<file path="config.mk">
export PLATFORM = asap7
export DESIGN_NAME = vga_sync_monitor
export DESIGN_NICKNAME = d
export VERILOG_FILES = /design/src/rtl/vga_sync_monitor.sv
export SDC_FILE = /design/constraint.sdc
export NUM_CORES = 1
export LEC_CHECK = 0
export BUFFER_PORTS_ARGS = -buffer_cell BUFx2_ASAP7_75t_R
export CAP_MARGIN = 5
export CORE_MARGIN = 2.5
export CORE_UTILIZATION = 40
export CORNER = WC
export DETAILED_ROUTE_END_ITERATION = 8
export GPL_TIMING_DRIVEN = 0
export PLACE_DENSITY = 0.63
export SLEW_MARGIN = 30
export SYNTH_ARGS = -nofsm -noshare
export SYNTH_HDL_FRONTEND = slang
export SYNTH_SLANG_ARGS = --single-unit
</file>
<file path="constraint.sdc">
# times in ps, capacitances in fF
create_clock -name clk -period 1030 [get_ports clk]
set_clock_uncertainty 20 [all_clocks]
set_input_delay 51.5 -clock clk [delete_from_list [all_inputs] [get_ports clk]]
set_output_delay 51.5 -clock clk [all_outputs]
set_load 2 [all_outputs]
</file>
<file path="src/rtl/vga_sync_monitor.sv">
// -----------------------------------------------------------------------------
// vga_sync_monitor
//
// Passive monitor for a VGA-style pixel stream in the pixel-clock domain. It
// measures the active line width and frame height, and locks once the timing
// repeats correctly for LOCK_FRAMES consecutive frames. It also samples the
// colour of one chosen pixel every frame.
//
// Parameters
//   H_ACTIVE    expected active pixels per line
//   V_ACTIVE    expected active lines per frame
//   LOCK_FRAMES consecutive good frames needed to assert locked
//   TIMEOUT     clk cycles without an hsync falling edge before loss of signal
//
// Ports
//   clk              pixel clock, one pixel per cycle
//   reset            asynchronous, active-low reset
//   vga_hs, vga_vs   horizontal / vertical sync, active-low
//   vga_blank_n      1 = active pixel
//   red/green/blue   pixel colour, 8 bits each
//   probeX, probeY   coordinate to capture; latched once per frame
//   locked           timing stable (registered, glitch-free)
//   meas_width       active pixels in the last completed line
//   meas_height      active lines in the last completed frame
//   frame_done       one-cycle pulse per vsync falling edge
//   frame_count      completed frames, wraps 255 -> 0
//   line_err         sticky within a frame: some line width != H_ACTIVE
//   probe_rgb        captured {red,green,blue}, held until the next capture
//   probe_valid      one-cycle pulse on capture
//
// Timing: every input is registered once, and edges are found by comparing
// that register with its previous value. All results update on the clock
// edge after detection, which is two cycles after the pin changes.
// -----------------------------------------------------------------------------
module vga_sync_monitor #(
  parameter int H_ACTIVE    = 640,
  parameter int V_ACTIVE    = 480,
  parameter int LOCK_FRAMES = 2,
  parameter int TIMEOUT     = 1023
) (
  input  logic        clk,
  input  logic        reset,
  input  logic        vga_hs,
  input  logic        vga_vs,
  input  logic        vga_blank_n,
  input  logic [7:0]  red,
  input  logic [7:0]  green,
  input  logic [7:0]  blue,
  input  logic [9:0]  probeX,
  input  logic [9:0]  probeY,
  output logic        locked,
  output logic [9:0]  meas_width,
  output logic [9:0]  meas_height,
  output logic        frame_done,
  output logic [7:0]  frame_count,
  output logic        line_err,
  output logic [23:0] probe_rgb,
  output logic        probe_valid
);

  // ---------------------------------------------------------------------------
  // Constants
  // ---------------------------------------------------------------------------
  localparam int GW = (LOCK_FRAMES < 2) ? 1 : $clog2(LOCK_FRAMES + 1);
  localparam int TW = (TIMEOUT < 2) ? 1 : $clog2(TIMEOUT + 1);

  localparam logic [9:0]    H_EXP     = 10'(H_ACTIVE);
  localparam logic [9:0]    V_EXP     = 10'(V_ACTIVE);
  localparam logic [9:0]    CNT_MAX   = 10'h3FF;
  localparam logic [GW-1:0] GOOD_NEED = GW'(LOCK_FRAMES);
  localparam logic [TW-1:0] TO_LAST   = TW'(TIMEOUT - 1);
  localparam logic [TW-1:0] TO_MAX    = TW'(TIMEOUT);

  typedef enum logic [1:0] {
    SEARCH  = 2'd0,
    MEASURE = 2'd1,
    LOCKED  = 2'd2
  } state_t;

  // ---------------------------------------------------------------------------
  // Input registers and edge detection
  // ---------------------------------------------------------------------------
  logic        hs_r, vs_r, blank_r;
  logic        hs_d, vs_d;
  logic [23:0] rgb_r;
  logic [9:0]  probe_x_r, probe_y_r;
  logic        in_valid;   // registered inputs now reflect real pin values

  // NOTE: sequential state uses non-blocking assignments only, so every
  // register samples the values from before the edge and the order of the
  // statements inside the block never changes the result.
  // The sync registers reset to 0, not to the idle level 1. Then a sync pin
  // that is already low at reset release cannot look like a falling edge.
  always_ff @(posedge clk or negedge reset) begin
    if (!reset) begin
      hs_r      <= 1'b0;
      vs_r      <= 1'b0;
      blank_r   <= 1'b0;
      hs_d      <= 1'b0;
      vs_d      <= 1'b0;
      rgb_r     <= '0;
      probe_x_r <= '0;
      probe_y_r <= '0;
      in_valid  <= 1'b0;
    end else begin
      hs_r      <= vga_hs;
      vs_r      <= vga_vs;
      blank_r   <= vga_blank_n;
      hs_d      <= hs_r;
      vs_d      <= vs_r;
      rgb_r     <= {red, green, blue};
      probe_x_r <= probeX;
      probe_y_r <= probeY;
      in_valid  <= 1'b1;
    end
  end

  logic hs_fall, vs_fall;
  assign hs_fall = hs_d & ~hs_r;
  assign vs_fall = vs_d & ~vs_r;

  // ---------------------------------------------------------------------------
  // Shared combinational terms
  // ---------------------------------------------------------------------------
  logic [9:0]    x, y;
  logic [TW-1:0] to_cnt;
  logic          captured;
  logic          shadow_loaded;
  logic [9:0]    shadow_x, shadow_y;
  logic [GW-1:0] gcnt;
  state_t        state;

  logic       line_close;   // hs fall that ends a line with active pixels
  logic [9:0] y_inc;
  logic [9:0] y_closed;     // line count once any line closing this cycle is added
  logic       err_closed;   // line_err once any line closing this cycle is added
  logic       frame_good;
  logic       timeout_hit;  // the idle counter reaches TIMEOUT on this edge
  logic       probe_hit;

  assign line_close = hs_fall && (x != 10'd0);
  assign y_inc      = (y == CNT_MAX) ? y : y + 10'd1;

  // A line that closes in the same cycle as the vs fall still belongs to the
  // frame that is ending, so the frame logic sees these post-line values.
  assign y_closed   = line_close ? y_inc : y;
  assign err_closed = line_err | (line_close && (x != H_EXP));
  assign frame_good = (y_closed == V_EXP) && !err_closed;

  assign timeout_hit = !hs_fall && (to_cnt == TO_LAST);

  // Uses the pre-increment coordinates of the current active pixel.
  assign probe_hit = blank_r && !captured &&
                     (x == shadow_x) && (y == shadow_y);

  // ---------------------------------------------------------------------------
  // Pixel / line / frame counters and measurements
  // ---------------------------------------------------------------------------
  always_ff @(posedge clk or negedge reset) begin
    if (!reset) begin
      x           <= '0;
      y           <= '0;
      to_cnt      <= '0;
      meas_width  <= '0;
      meas_height <= '0;
      line_err    <= 1'b0;
      frame_done  <= 1'b0;
      frame_count <= '0;
    end else begin
      frame_done <= vs_fall;

      // Active pixel counter within the current line.
      if (timeout_hit || hs_fall) begin
        x <= '0;
      end else if (blank_r && (x != CNT_MAX)) begin
        x <= x + 10'd1;
      end

      // Line close: blank lines (x == 0) leave every measurement alone.
      if (line_close) begin
        meas_width <= x;
      end

      // Frame close comes after line close, using the combined values.
      if (vs_fall) begin
        meas_height <= y_closed;
        frame_count <= frame_count + 8'd1;
        line_err    <= 1'b0;
      end else if (line_close && (x != H_EXP)) begin
        line_err <= 1'b1;
      end

      if (timeout_hit || vs_fall) begin
        y <= '0;
      end else if (line_close) begin
        y <= y_inc;
      end

      // Cycles since the last hs fall, saturating at TIMEOUT.
      if (hs_fall) begin
        to_cnt <= '0;
      end else if (to_cnt != TO_MAX) begin
        to_cnt <= to_cnt + 1'b1;
      end
    end
  end

  // ---------------------------------------------------------------------------
  // Lock state machine
  // ---------------------------------------------------------------------------
  // The first vs fall after SEARCH only marks where a frame starts. The frame
  // before it was partial, so it never counts as good.
  always_ff @(posedge clk or negedge reset) begin
    if (!reset) begin
      state  <= SEARCH;
      gcnt   <= '0;
      locked <= 1'b0;
    end else begin
      case (state)
        SEARCH: begin
          if (vs_fall) begin
            state <= MEASURE;
            gcnt  <= '0;
          end
        end
        MEASURE: begin
          if (vs_fall) begin
            if (!frame_good) begin
              gcnt <= '0;
            end else if (gcnt + 1'b1 == GOOD_NEED) begin
              state  <= LOCKED;
              gcnt   <= GOOD_NEED;
              locked <= 1'b1;
            end else begin
              gcnt <= gcnt + 1'b1;
            end
          end
        end
        LOCKED: begin
          if (vs_fall && !frame_good) begin
            state  <= MEASURE;
            gcnt   <= '0;
            locked <= 1'b0;
          end
        end
        default: begin
          state  <= SEARCH;
          gcnt   <= '0;
          locked <= 1'b0;
        end
      endcase

      // Loss of signal overrides whatever the frame logic decided.
      if (timeout_hit) begin
        state  <= SEARCH;
        gcnt   <= '0;
        locked <= 1'b0;
      end
    end
  end

  // ---------------------------------------------------------------------------
  // Pixel probe
  // ---------------------------------------------------------------------------
  // The probe coordinate is copied into a shadow register once, just after
  // reset release (when the input registers first hold real pin values). It
  // is copied again at each vs fall. Changes to probeX/probeY during a frame
  // therefore only take effect in the next frame.
  // A coordinate outside the measured frame just never matches.
  always_ff @(posedge clk or negedge reset) begin
    if (!reset) begin
      shadow_x      <= '0;
      shadow_y      <= '0;
      shadow_loaded <= 1'b0;
      captured      <= 1'b0;
      probe_rgb     <= '0;
      probe_valid   <= 1'b0;
    end else begin
      if (vs_fall || (in_valid && !shadow_loaded)) begin
        shadow_x <= probe_x_r;
        shadow_y <= probe_y_r;
      end
      if (in_valid) begin
        shadow_loaded <= 1'b1;
      end

      probe_valid <= probe_hit;
      if (probe_hit) begin
        probe_rgb <= rgb_r;
      end

      if (vs_fall || timeout_hit) begin
        captured <= 1'b0;
      end else if (probe_hit) begin
        captured <= 1'b1;
      end
    end
  end

endmodule

</file>
==> run_results.csv, run 1 <==
group,metric,value,unit
yosys,yosysTopAreaCellShare,60.5,%
yosys,netlist_instances,597,
outcome,status,"completed",
place,gp_congestion,0.537,
die,coreArea,249,um2
die,rows,58,
die,dieArea,438,um2
place,place_area,121,um2
sta,min_period,639,ps
sta,rsz0062_at_grt,"no",
pwr,share_comb_of_total_power,24.5,%
detailed_routing,vias,7270,
critical_path,rr_startpoint,"x[6]$_DFFE_PN0P_",
critical_path,cp.required,1102,ps
sta,setup_viol,0,
die,dieHeight,20.9,um
job,max_cap_viol_count,0,
detailed_routing,drcViolationCount,0,
finish,n_antenna_cell,0,
finish,final_cell_mix,"BUFx2, TIEHIx1, DFFASRHQNx1",
finish,fin_area,141,um2
sta,worst_slew_pin_slew,171,ps
yosys,yosysSeqAreaShare,60.5,%
place,hpwl,1540,um
finish,mostFrequentLayoutCell,"BUFx2",
finish,nNetsFinal,1130,
sta,timing.final.crit_share,62.1,%
critical_path,cp_max_fo,10,
pwr,power.internal,0.242,mW
clock_network,clk_latency,126,ps
grt,grt_pass1_wl,3490,um
grt,gr-total-overflow,0,
detailed_routing,wirelength,2230,um
detailed_routing,dr.pass1.iters,5,
clock_network,htreeDepth,4,
clock_network,clk_pin_slew,26,ps
yosys,synth.area.top_cells,"DFFASRHQNx1, OA21x2, INVx1",
pwr,switching_share,31.9,%
yosys,synth_ff_type,"DFFASRHQNx1",
grt,grt.total_usage,6.23,%
die,start_util,40.8,%
clock_network,cts_root_buf,"BUFx4",
detailed_routing,routed_via_density,6.01,
pwr,leakagePower,1370,nW
sta,relSlewSlack,46.6,%
finish,drive_above_1_share,44.6,%
clock_network,hold_buffers,190,
place,pre_cts_slack,400,ps
pwr,power_density,2540,nW/um2
yosys,synth_seq_cells,162,
detailed_routing,ant_nets,0,
clock_network,clkSinkCount,162,
grt,grt_max_degree,50,
pwr,pwr-share-seq,40.4,%
detailed_routing,initialDrtViolationCount,191,
finish,stdcell_count,1210,
pwr,switchingPower,0.114,mW
grt,grt_pass1_vias,6789,
min_path,min_path_type,"input port to flop",
pwr,p_total,0.357,mW
critical_path,setup.worst_path.end_class,"flop",
clock_network,cts_tree,"done",
clock_network,postCtsSetupRepairBufs,0,
critical_path,crit_arrival,712,ps
place,dp_cells,982,
die,dieWidth,20.9,um
die,io_pins,105,
clock_network,clk_path_buf_depth,2,
yosys,avgSynthCellArea,0.170,um2
yosys,ys_warn_count,1,
clock_network,cts_made_buffers,17,
sta,fmax,1560,MHz
sta,worst_slack,391,ps
yosys,ys_async_sr_fraction,100,%
detailed_routing,routedWlPerCell,1.84,um
place,portBuffers,104,
critical_path,startpoint_type,"flop",
yosys,syn-cell-area,102,um2
yosys,synth_cell_types,41,
sta,drv_slew,0,
critical_path,worstSetupPathType,"flop to flop",
pwr,power_frac_clock,35.2,%
pwr,peakVddDrop,1.05,mV
finish,area_growth,38.7,%
critical_path,crit_path_start,"x[6]$_DFFE_PN0P_",
sta,hold_viol_final,0,
clock_network,cts_resized,0,
min_path,min-delay-start,"probeX[4]",
sta,setup_tns,0,ps
yosys,synth_top_cell_by_area,"DFFASRHQNx1",
## cell families after synthesis
kind of cell           share of synthesized area (%)
AND/OR/NAND/NOR                                 17.3
flip-flops                                      60.5
AO/OA/AOI/OAI                                   12.5
buffers and inverters                           5.44
XOR/XNOR                                        4.27
other                                         0.0431
## synth_stat cells, types with 2 or more instances
| master | number |
|---|---|
| AO32x1 | 2 |
| BUFx3 | 3 |
| OA211x2 | 5 |
| AO21x1 | 15 |
| INVx1 | 87 |
| AND3x1 | 26 |
| NOR2x1 | 13 |
| NAND2x1 | 40 |
| OR3x1 | 21 |
| OR4x1 | 9 |
| AO21x2 | 2 |
| DFFASRHQNx1 | 162 |
| AND2x2 | 38 |
| AND4x1 | 18 |
| XNOR2x2 | 23 |
| BUFx2 | 18 |
| OAI21x1 | 7 |
| AOI22x1 | 2 |
| XOR2x2 | 4 |
| NOR3x1 | 2 |
| OR5x1 | 3 |
| OA21x2 | 41 |
| AND5x1 | 3 |
| AO221x1 | 2 |
| OR2x2 | 7 |
| AOI21x1 | 28 |
| AOI211x1 | 2 |
## power by group through the flow
stage | Clock (mW) | Sequential, mW | Combinational, mW
3_3_place_gp | 0 | 0.147 | 0.0762
3_5_place_dp | 0 | 0.147 | 0.0781
4_1_cts | 0.127 | 0.144 | 0.0877
2_1_floorplan | 0 | 0.145 | 0.0549
6_report | 0.126 | 0.144 | 0.0874
5_1_grt | 0.132 | 0.145 | 0.0925
## registers in the layout, indices dropped and copies added, names as in the netlist, 2 cells and up
name,cells
frame_count,8
meas_height,10
to_cnt,10
shadow_y,10
rgb_r,24
state,2
x,10
meas_width,10
y,10
probe_y_r,10
shadow_x,10
probe_rgb,24
gcnt,2
probe_x_r,10
## layout make-up
cell class / count / area [um2]
Clock buffer: 18 / 3.57
Sequential cell: 162 / 61.4
Fill cell: 1196 / 108
Tap cell: 116 / 3.38
Buffer: 22 / 1.72
Tie cell: 163 / 7.13
Multi-Input combinational cell: 325 / 34.5
Timing Repair Buffer: 303 / 23.2
Clock inverter: 14 / 2.07
Inverter: 87 / 3.81
## through the flow
stage | hold WS, ps | util (%)
2_1_floorplan | 3.25 | -
3_3_place_gp | 38.2 | 48.1
3_5_place_dp | 38.4 | 48.6
4_1_cts | 1.66 | 56.5
5_1_grt | 0.274 | 56.6
6_report | 8.66 | 56.6
## critical path: stages, from the launching register on
cell and delay, ps:
DFFASRHQNx1 124, AND4x1 60, AND3x1 43, BUFx3 47, OR4x1 63, AOI21x1 34, AND3x1 66, AND4x2 71
AND3x1 47, OR3x2 29
## metal layers
layer  GRT usage, %  part of all wire, %  vias to the layer above  wire, um
M7                0                    0                        -         0
M6                0                    0                        0         0
M5             1.88                  3.4                        0        77
M4             2.26                  8.3                       84       186
M3             13.0                   52                      387      1160
M2             13.3                   36                     4035       810
M1                -                    -                     2764         -
## final timing paths
check	slack, ps	to	cells past startpoint
worst max-delay path	391	locked$_DFFE_PN0P_	9
worst min-delay path	9	probe_x_r[4]$_DFF_PN0_	5
worst max register to register	391	locked$_DFFE_PN0P_	9
worst min register to register	49	shadow_x[0]$_DFFE_PN0P_	1
max in group asynchronous	797	state[0]$_DFFE_PN0P_	6
min in group asynchronous	28	rgb_r[1]$_DFF_PN0_	5
Note: power is estimated with default switching activity, not from simulation.
==> run 2, diff against run 1 <==
--- a/config.mk
+++ b/config.mk
@@ -5,6 +5,7 @@
 export SDC_FILE = /design/constraint.sdc
 export NUM_CORES = 1
 export LEC_CHECK = 0
+export ABC_AREA = 1
 export BUFFER_PORTS_ARGS = -buffer_cell BUFx2_ASAP7_75t_R
 export CAP_MARGIN = 5
 export CORE_MARGIN = 2.5
@@ -12,7 +13,7 @@
 export CORNER = WC
 export DETAILED_ROUTE_END_ITERATION = 8
 export GPL_TIMING_DRIVEN = 0
-export PLACE_DENSITY = 0.63
+export PLACE_DENSITY = 0.62
 export SLEW_MARGIN = 30
 export SYNTH_ARGS = -nofsm -noshare
 export SYNTH_HDL_FRONTEND = slang
==> constraint.sdc (replaced) <==
# times in ps, capacitances in fF
create_clock -name clk -period 602 [get_ports clk]
set_clock_uncertainty 20 [all_clocks]
set_input_delay 30.1 -clock clk [delete_from_list [all_inputs] [get_ports clk]]
set_output_delay 30.1 -clock clk [all_outputs]
set_load 2 [all_outputs]
==> run 2 against run 1 <==
  * Count of clock-buffer cells in the layout increased by 1
  * Fmax increased by 7.5%
  * Core utilization increased by 1.5 points
  * Global-route usage increased by 0.29 points
  * Largest cell class unchanged
  * Register-to-register slack got worse by 380 ps
  * Cell area increased by 9.5%
  * Via count increased by 9.2%
  * First-iteration DRC count decreased by 14%
  * Wire length increased by 9.9%
  * Sequential share of layout area decreased by 3.8 points
==> run_results.csv, run 2 <==
group,metric,value,unit
yosys,ys_top_cells_by_count,"DFFASRHQNx1, INVx1, NAND2x1",
die,io_pins,105,
yosys,avgSynthCellArea,0.153,um2
pwr,pwr-share-seq,39.1,%
clock_network,clkSinkCount,162,
detailed_routing,routed_via_density,5.66,
min_path,min_path_type,"input port to async pin",
finish,reg_top3,"probe_rgb: 24 flops, rgb_r: 24 flops",
outcome,status,"completed",
critical_path,setup.worst_path.end_class,"flop",
finish,n_antenna_cell,0,
critical_path,cp.required,698,ps
sta,rsz0062_at_grt,"yes",
critical_path,crit_path_frequent_cell,"NOR2x1",
grt,grt_pass1_wl,3860,um
critical_path,path_cells,"NOR2x1 > NAND2x1 > NOR2x1 > NAND2x1 > NOR2x1 > AND2x2 > NAND2x2 > NOR2x1 > NAND2x1 > BUFx3 > AND3x1 > INVx1 > OA211x2 > BUFx3",
place,pre_cts_slack,-80.3,ps
sta,hold_viol_final,0,
critical_path,regToRegSetupSlack,7,ps
finish,drive_above_1_share,40.0,%
clock_network,htreeDepth,4,
critical_path,cpMaxStageDelayCell,"DFFASRHQNx1",
yosys,syn-cell-area,108,um2
critical_path,startpoint_type,"flop",
yosys,synth.area.top_cells,"DFFASRHQNx1, NAND2x1, NOR2x1",
grt,grt.total_usage,6.52,%
clock_network,clk_path_buf_depth,2,
detailed_routing,m4_length,237,um
clock_network,cts_tree,"done",
die,rows,60,
pwr,leakagePower,1560,nW
critical_path,cp_max_fo,4,
clock_network,cts_made_buffers,17,
die,dieWidth,21.4,um
finish,post-route-util,58.2,%
finish,area_growth,42.7,%
critical_path,worstSetupPathType,"flop to flop",
detailed_routing,initialDrtViolationCount,165,
grt,gr-total-overflow,0,
detailed_routing,ant_nets,0,
job,max_cap_viol_count,0,
pwr,switchingPower,0.189,mW
critical_path,rr_startpoint,"x[1]$_DFFE_PN0P_",
grt,grt_max_degree,50,
pwr,p_total,0.575,mW
yosys,yosys.cell_count.top_type,"DFFASRHQNx1",
critical_path,crit_arrival,691,ps
detailed_routing,vias,7940,
detailed_routing,wl_m3,1220,um
sta,fmax,1680,MHz
die,dieHeight,21.4,um
detailed_routing,wirelength,2450,um
critical_path,critPathTopFamily,"simple AND/OR/NAND/NOR gates",
clock_network,clk_pin_slew,26,ps
critical_path,worstRegToRegCells,14,
yosys,synth_ff_type,"DFFASRHQNx1",
critical_path,cpPeakStageDelay,110,ps
yosys,synth_cell_types,31,
yosys,synth_top_cell_by_area,"DFFASRHQNx1",
finish,final_cell_mix,"BUFx2, TIEHIx1, DFFASRHQNx1",
pwr,power_density,3730,nW/um2
die,coreArea,265,um2
place,place_area,128,um2
die,start_util,40.8,%
yosys,yosysTopAreaCellShare,56.8,%
finish,nNetsFinal,1320,
die,dieArea,459,um2
grt,grt_pass1_vias,7470,
detailed_routing,drcViolationCount,0,
yosys,ys_warn_count,1,
place,portBuffers,104,
yosys,synth_seq_cells,162,
sta,min_period,595,ps
clock_network,clk_latency,127,ps
place,hpwl,1660,um
detailed_routing,wl_m2,938,um
sta,worst_slew_pin_slew,120,ps
yosys,netlist_instances,704,
yosys,yosysSeqAreaShare,56.8,%
detailed_routing,dr.pass1.iters,4,
clock_network,cts_root_buf,"BUFx4",
pwr,power_frac_clock,36.0,%
pwr,share_comb_of_total_power,24.9,%
sta,timing.final.crit_share,98.8,%
finish,mostFrequentLayoutCell,"BUFx2",
pwr,peakVddDrop,1.79,mV
pwr,power.internal,0.385,mW
pwr,switching_share,32.9,%
critical_path,crit_buf_inv,3,
sta,setup_viol,0,
critical_path,regToRegEndpoint,"x[6]$_DFFE_PN0P_",
yosys,ys_async_sr_fraction,100,%
sta,drv_slew,0,
sta,worst_slack,7.37,ps
sta,relSlewSlack,62.6,%
place,gp_congestion,0.570,
detailed_routing,routedWlPerCell,1.75,um
finish,fin_area,154,um2
[run 2: worst max path at each step]
| stage | startpoint | endpoint | slack [ps] | cells past startpoint |
|---|---|---|---|---|
| 2_1_floorplan | x[5]$_DFFE_PN0P_ | state[0]$_DFFE_PN0P_ | -21 | 12 |
| 3_3_place_gp | x[5]$_DFFE_PN0P_ | state[0]$_DFFE_PN0P_ | -79 | 12 |
| 3_5_place_dp | x[5]$_DFFE_PN0P_ | state[0]$_DFFE_PN0P_ | -80 | 14 |
| 4_1_cts | x[0]$_DFFE_PN0P_ | probe_rgb[2]$_DFFE_PN0P_ | 3 | 10 |
| 5_1_grt | x[1]$_DFFE_PN0P_ | x[5]$_DFFE_PN0P_ | -8 | 14 |
| 6_report | x[1]$_DFFE_PN0P_ | x[6]$_DFFE_PN0P_ | 7 | 14 |
[run 2: tightest hold or removal path, delay by kind of cell]
kind / cells / cell delay, ps
buffers and inverters: 6 / 165
[run 2: power groups by stage]
| stage | registers [mW] | clock network [mW] | logic (mW) |
|---|---|---|---|
| 6_report | 0.225 | 0.207 | 0.143 |
| 2_1_floorplan | 0.228 | 0 | 0.0830 |
| 4_1_cts | 0.225 | 0.211 | 0.141 |
| 3_5_place_dp | 0.230 | 0 | 0.115 |
| 5_1_grt | 0.226 | 0.220 | 0.152 |
| 3_3_place_gp | 0.231 | 0 | 0.113 |
[run 2: repair_timing]
item | 4_1_cts | 5_1_grt
pin swaps | 7 | 20
setup buffers | 26 | 13
hold buffers | 231 | 9
setup endpoints to repair | 13 | 17
hold endpoints to repair | 160 | 3
[run 2: cell families after synthesis]
kind of cell | synth area share (%)
other | 0.0405
xor gates and xnor gates | 2.97
AOI/OAI and AO/OA | 11.4
buffers and inverters | 6.95
and+or+nand+nor | 21.8
DFF | 56.8
[run 2: area by class of cell]
class / instances / area, um2
fillers: 1408 / 111
clock buffers: 19 / 3.51
tie cells: 163 / 7.13
flip-flops and latches: 162 / 61.4
repair buffers: 386 / 29.5
multi-input cells: 387 / 39.6
inverters: 135 / 5.98
well taps: 120 / 3.50
plain buffers: 19 / 1.69
clock inverters: 12 / 1.87
[run 2: metal layers]
layer	global-route usage (%)	up-vias	share of wire (%)
M2	14.3	4367	38
M1	-	3143	-
M3	13.4	371	50
M4	2.54	59	9.7
M5	1.55	0	2.3
M7	0	-	0
M6	0	0	0
[run 2: through the flow]
stage,setup TNS (ps),std cells,hold slack (ps)
detailed placement,-463,1093,17.0
finish,0,1403,6.65
global route,-28.2,1403,5.23
global placement,-440,1090,16.9
floorplan,-44.7,866,-18.1
CTS,0,1381,-63.3
==> run 3, diff against run 2 <==
--- a/config.mk
+++ b/config.mk
@@ -5,7 +5,6 @@
 export SDC_FILE = /design/constraint.sdc
 export NUM_CORES = 1
 export LEC_CHECK = 0
-export ABC_AREA = 1
 export BUFFER_PORTS_ARGS = -buffer_cell BUFx2_ASAP7_75t_R
 export CAP_MARGIN = 5
 export CORE_MARGIN = 2.5
@@ -13,7 +12,7 @@
 export CORNER = WC
 export DETAILED_ROUTE_END_ITERATION = 8
 export GPL_TIMING_DRIVEN = 0
-export PLACE_DENSITY = 0.62
+export PLACE_DENSITY = 0.63
 export SLEW_MARGIN = 30
 export SYNTH_ARGS = -nofsm -noshare
 export SYNTH_HDL_FRONTEND = slang
==> run 3 against run 2 <==
  * Fmax down 1.1%
  * Setup slack worse by 6.6 ps
  * Sequential power up 8.9%
  * Count of clock-buffer cells in the layout down 1
  * Die area down 4.7%
  * First-iteration DRC count up 17%
  * Wire length down 5.2%
  * Critical path depth down 5
  * Largest power group unchanged
  * Critical path type unchanged
==> run_results.csv, run 3 (synthesis gave the netlist of run 1 again) <==
group,metric,value,unit
outcome,status,"completed",
grt,gr-total-overflow,0,
sta,worst_slack,0.772,ps
place,portBuffers,104,
finish,reg_top3,"probe_rgb: 24 flops, rgb_r: 24 flops",
finish,n_antenna_cell,0,
clock_network,clk_path_buf_depth,2,
finish,n_fill_cell,1189,
place,hpwl,1540,um
critical_path,cpMaxStageDelayCell,"DFFASRHQNx1",
detailed_routing,routedWlPerCell,1.83,um
detailed_routing,m4_length,191,um
job,max_cap_viol_count,0,
die,io_pins,105,
grt,grt_pass1_vias,6938,
detailed_routing,wl_m3,1220,um
clock_network,clk_latency,126,ps
critical_path,crit_arrival,674,ps
sta,hold_viol_final,0,
sta,setup_viol,0,
sta,fmax,1660,MHz
die,dieArea,438,um2
sta,min_period,601,ps
grt,grt_pass1_wl,3590,um
critical_path,path_cells,"BUFx6f > OR4x2 > OR2x2 > OA31x2 > AOI211x1 > AND5x2 > AND4x2 > AND3x1 > OR3x2",
sta,worst_slew_pin_slew,169,ps
die,dieWidth,20.9,um
pwr,leakagePower,1450,nW
clock_network,clkSinkCount,162,
critical_path,cp_max_fo,5,
pwr,peakVddDrop,1.80,mV
place,pre_cts_slack,-27.9,ps
sta,rsz0062_at_grt,"yes",
place,gp_congestion,0.537,
finish,post-route-util,58.6,%
critical_path,cp.required,675,ps
clock_network,cts_root_buf,"BUFx4",
die,coreArea,249,um2
finish,area_growth,43.5,%
finish,final_cell_mix,"BUFx2, TIEHIx1, DFFASRHQNx1",
clock_network,clk_pin_slew,29,ps
detailed_routing,routed_via_density,5.94,
die,dieHeight,20.9,um
pwr,power_density,4250,nW/um2
detailed_routing,wirelength,2330,um
critical_path,startpoint_type,"flop",
critical_path,worstSetupPathType,"flop to flop",
pwr,p_total,0.619,mW
detailed_routing,ant_nets,0,
die,start_util,40.8,%
critical_path,setup.worst_path.end_class,"flop",
detailed_routing,wl_m2,831,um
die,rows,58,
min_path,min_path_type,"input port to flop",
clock_network,cts_made_buffers,17,
detailed_routing,vias,7561,
detailed_routing,drcViolationCount,0,
detailed_routing,initialDrtViolationCount,193,
finish,nNetsFinal,1193,
critical_path,crit_buf_inv,1,
sta,drv_slew,0,
sta,timing.final.crit_share,99.9,%
finish,drive_above_1_share,48.0,%
clock_network,htreeDepth,4,
sta,whs,12.1,ps
critical_path,critPathTopFamily,"simple AND/OR/NAND/NOR gates",
clock_network,cts_tree,"done",
detailed_routing,dr.pass1.iters,4,
finish,mostFrequentLayoutCell,"BUFx2",
sta,relSlewSlack,47.3,%
critical_path,cpPeakStageDelay,94,ps
grt,grt_max_degree,50,
grt,grt.total_usage,6.41,%
[run 3: cell count changes in the layout (fill, tap and decap cells not counted), moves of 18 or more]
| cell | previous run | this run |
|---|---|---|
| AND2x2 | 20 | 38 |
| OAI21x1 | 40 | 7 |
| INVx1 | 130 | 87 |
| OA21x2 | 7 | 41 |
| AO21x1 | 49 | 13 |
| NAND2x1 | 85 | 40 |
| NOR2x1 | 72 | 13 |
[run 3: path summary, 6_finish.rpt]
kind	to	depth (start not counted)	start	slack (ps)
worst max-delay path	locked$_DFFE_PN0P_	9	y[0]$_DFF_PN0_	0.8
worst min-delay path	rgb_r[3]$_DFF_PN0_	6	blue[3]	12
worst max register to register	locked$_DFFE_PN0P_	9	y[0]$_DFF_PN0_	0.8
worst min register to register	shadow_x[0]$_DFFE_PN0P_	1	probe_x_r[0]$_DFF_PN0_	49
max in group asynchronous	state[0]$_DFFE_PN0P_	7	reset	367
min in group asynchronous	rgb_r[0]$_DFF_PN0_	6	reset	25
[run 3: timing repair]
action                                 CTS  global route
hold buffers                           208            32
endpoints found under the hold margin  209            38
pin swaps                                5             6
setup buffers                           16             3
setup endpoints to repair                4             6
gates resized for setup                  5             1
[run 3: power breakdown]
group	leakage [nW]	internal [mW]	switching, mW
clock	98.6	0.109	0.107
sequential	374	0.229	0.0157
combinational	975	0.0819	0.0752
[run 3: worst min-delay path, cell delays in order]
cell   delay, ps
BUFx2         23
BUFx2         26
BUFx2         27
BUFx2         27
BUFx2         26
BUFx2         26
[run 3: area by class of cell]
type / count / area [um2] / share of cell area, %
flip-flops and latches: 162 / 61.4 / 42.2
multi-input cells: 325 / 34.7 / 23.8
repair buffers: 366 / 27.8 / 19.1
tie cells: 163 / 7.13 / 4.90
inverters: 87 / 3.81 / 2.61
clock buffers: 18 / 3.57 / 2.45
well taps: 116 / 3.38 / 2.32
clock inverters: 14 / 2.07 / 1.42
plain buffers: 22 / 1.74 / 1.19
[run 3: through the flow]
stage               instances  setup TNS, ps  cell area [um2]
floorplan                 759              0              109
global placement          979          -89.6              120
detailed placement        982           -101              121
CTS                      1238              0              143
global route             1273          -26.7              146
finish                   1273              0              146
[run 3: metal layers]
| layer | global-route usage [%] | part of all wire (%) | vias to the layer above |
|---|---|---|---|
| M1 | - | - | 2890 |
| M2 | 13.5 | 36 | 4191 |
| M3 | 13.5 | 52 | 399 |
| M4 | 2.24 | 8.2 | 81 |
| M5 | 1.95 | 3.5 | 0 |
| M6 | 0 | 0 | 0 |
| M7 | 0 | 0 | - |
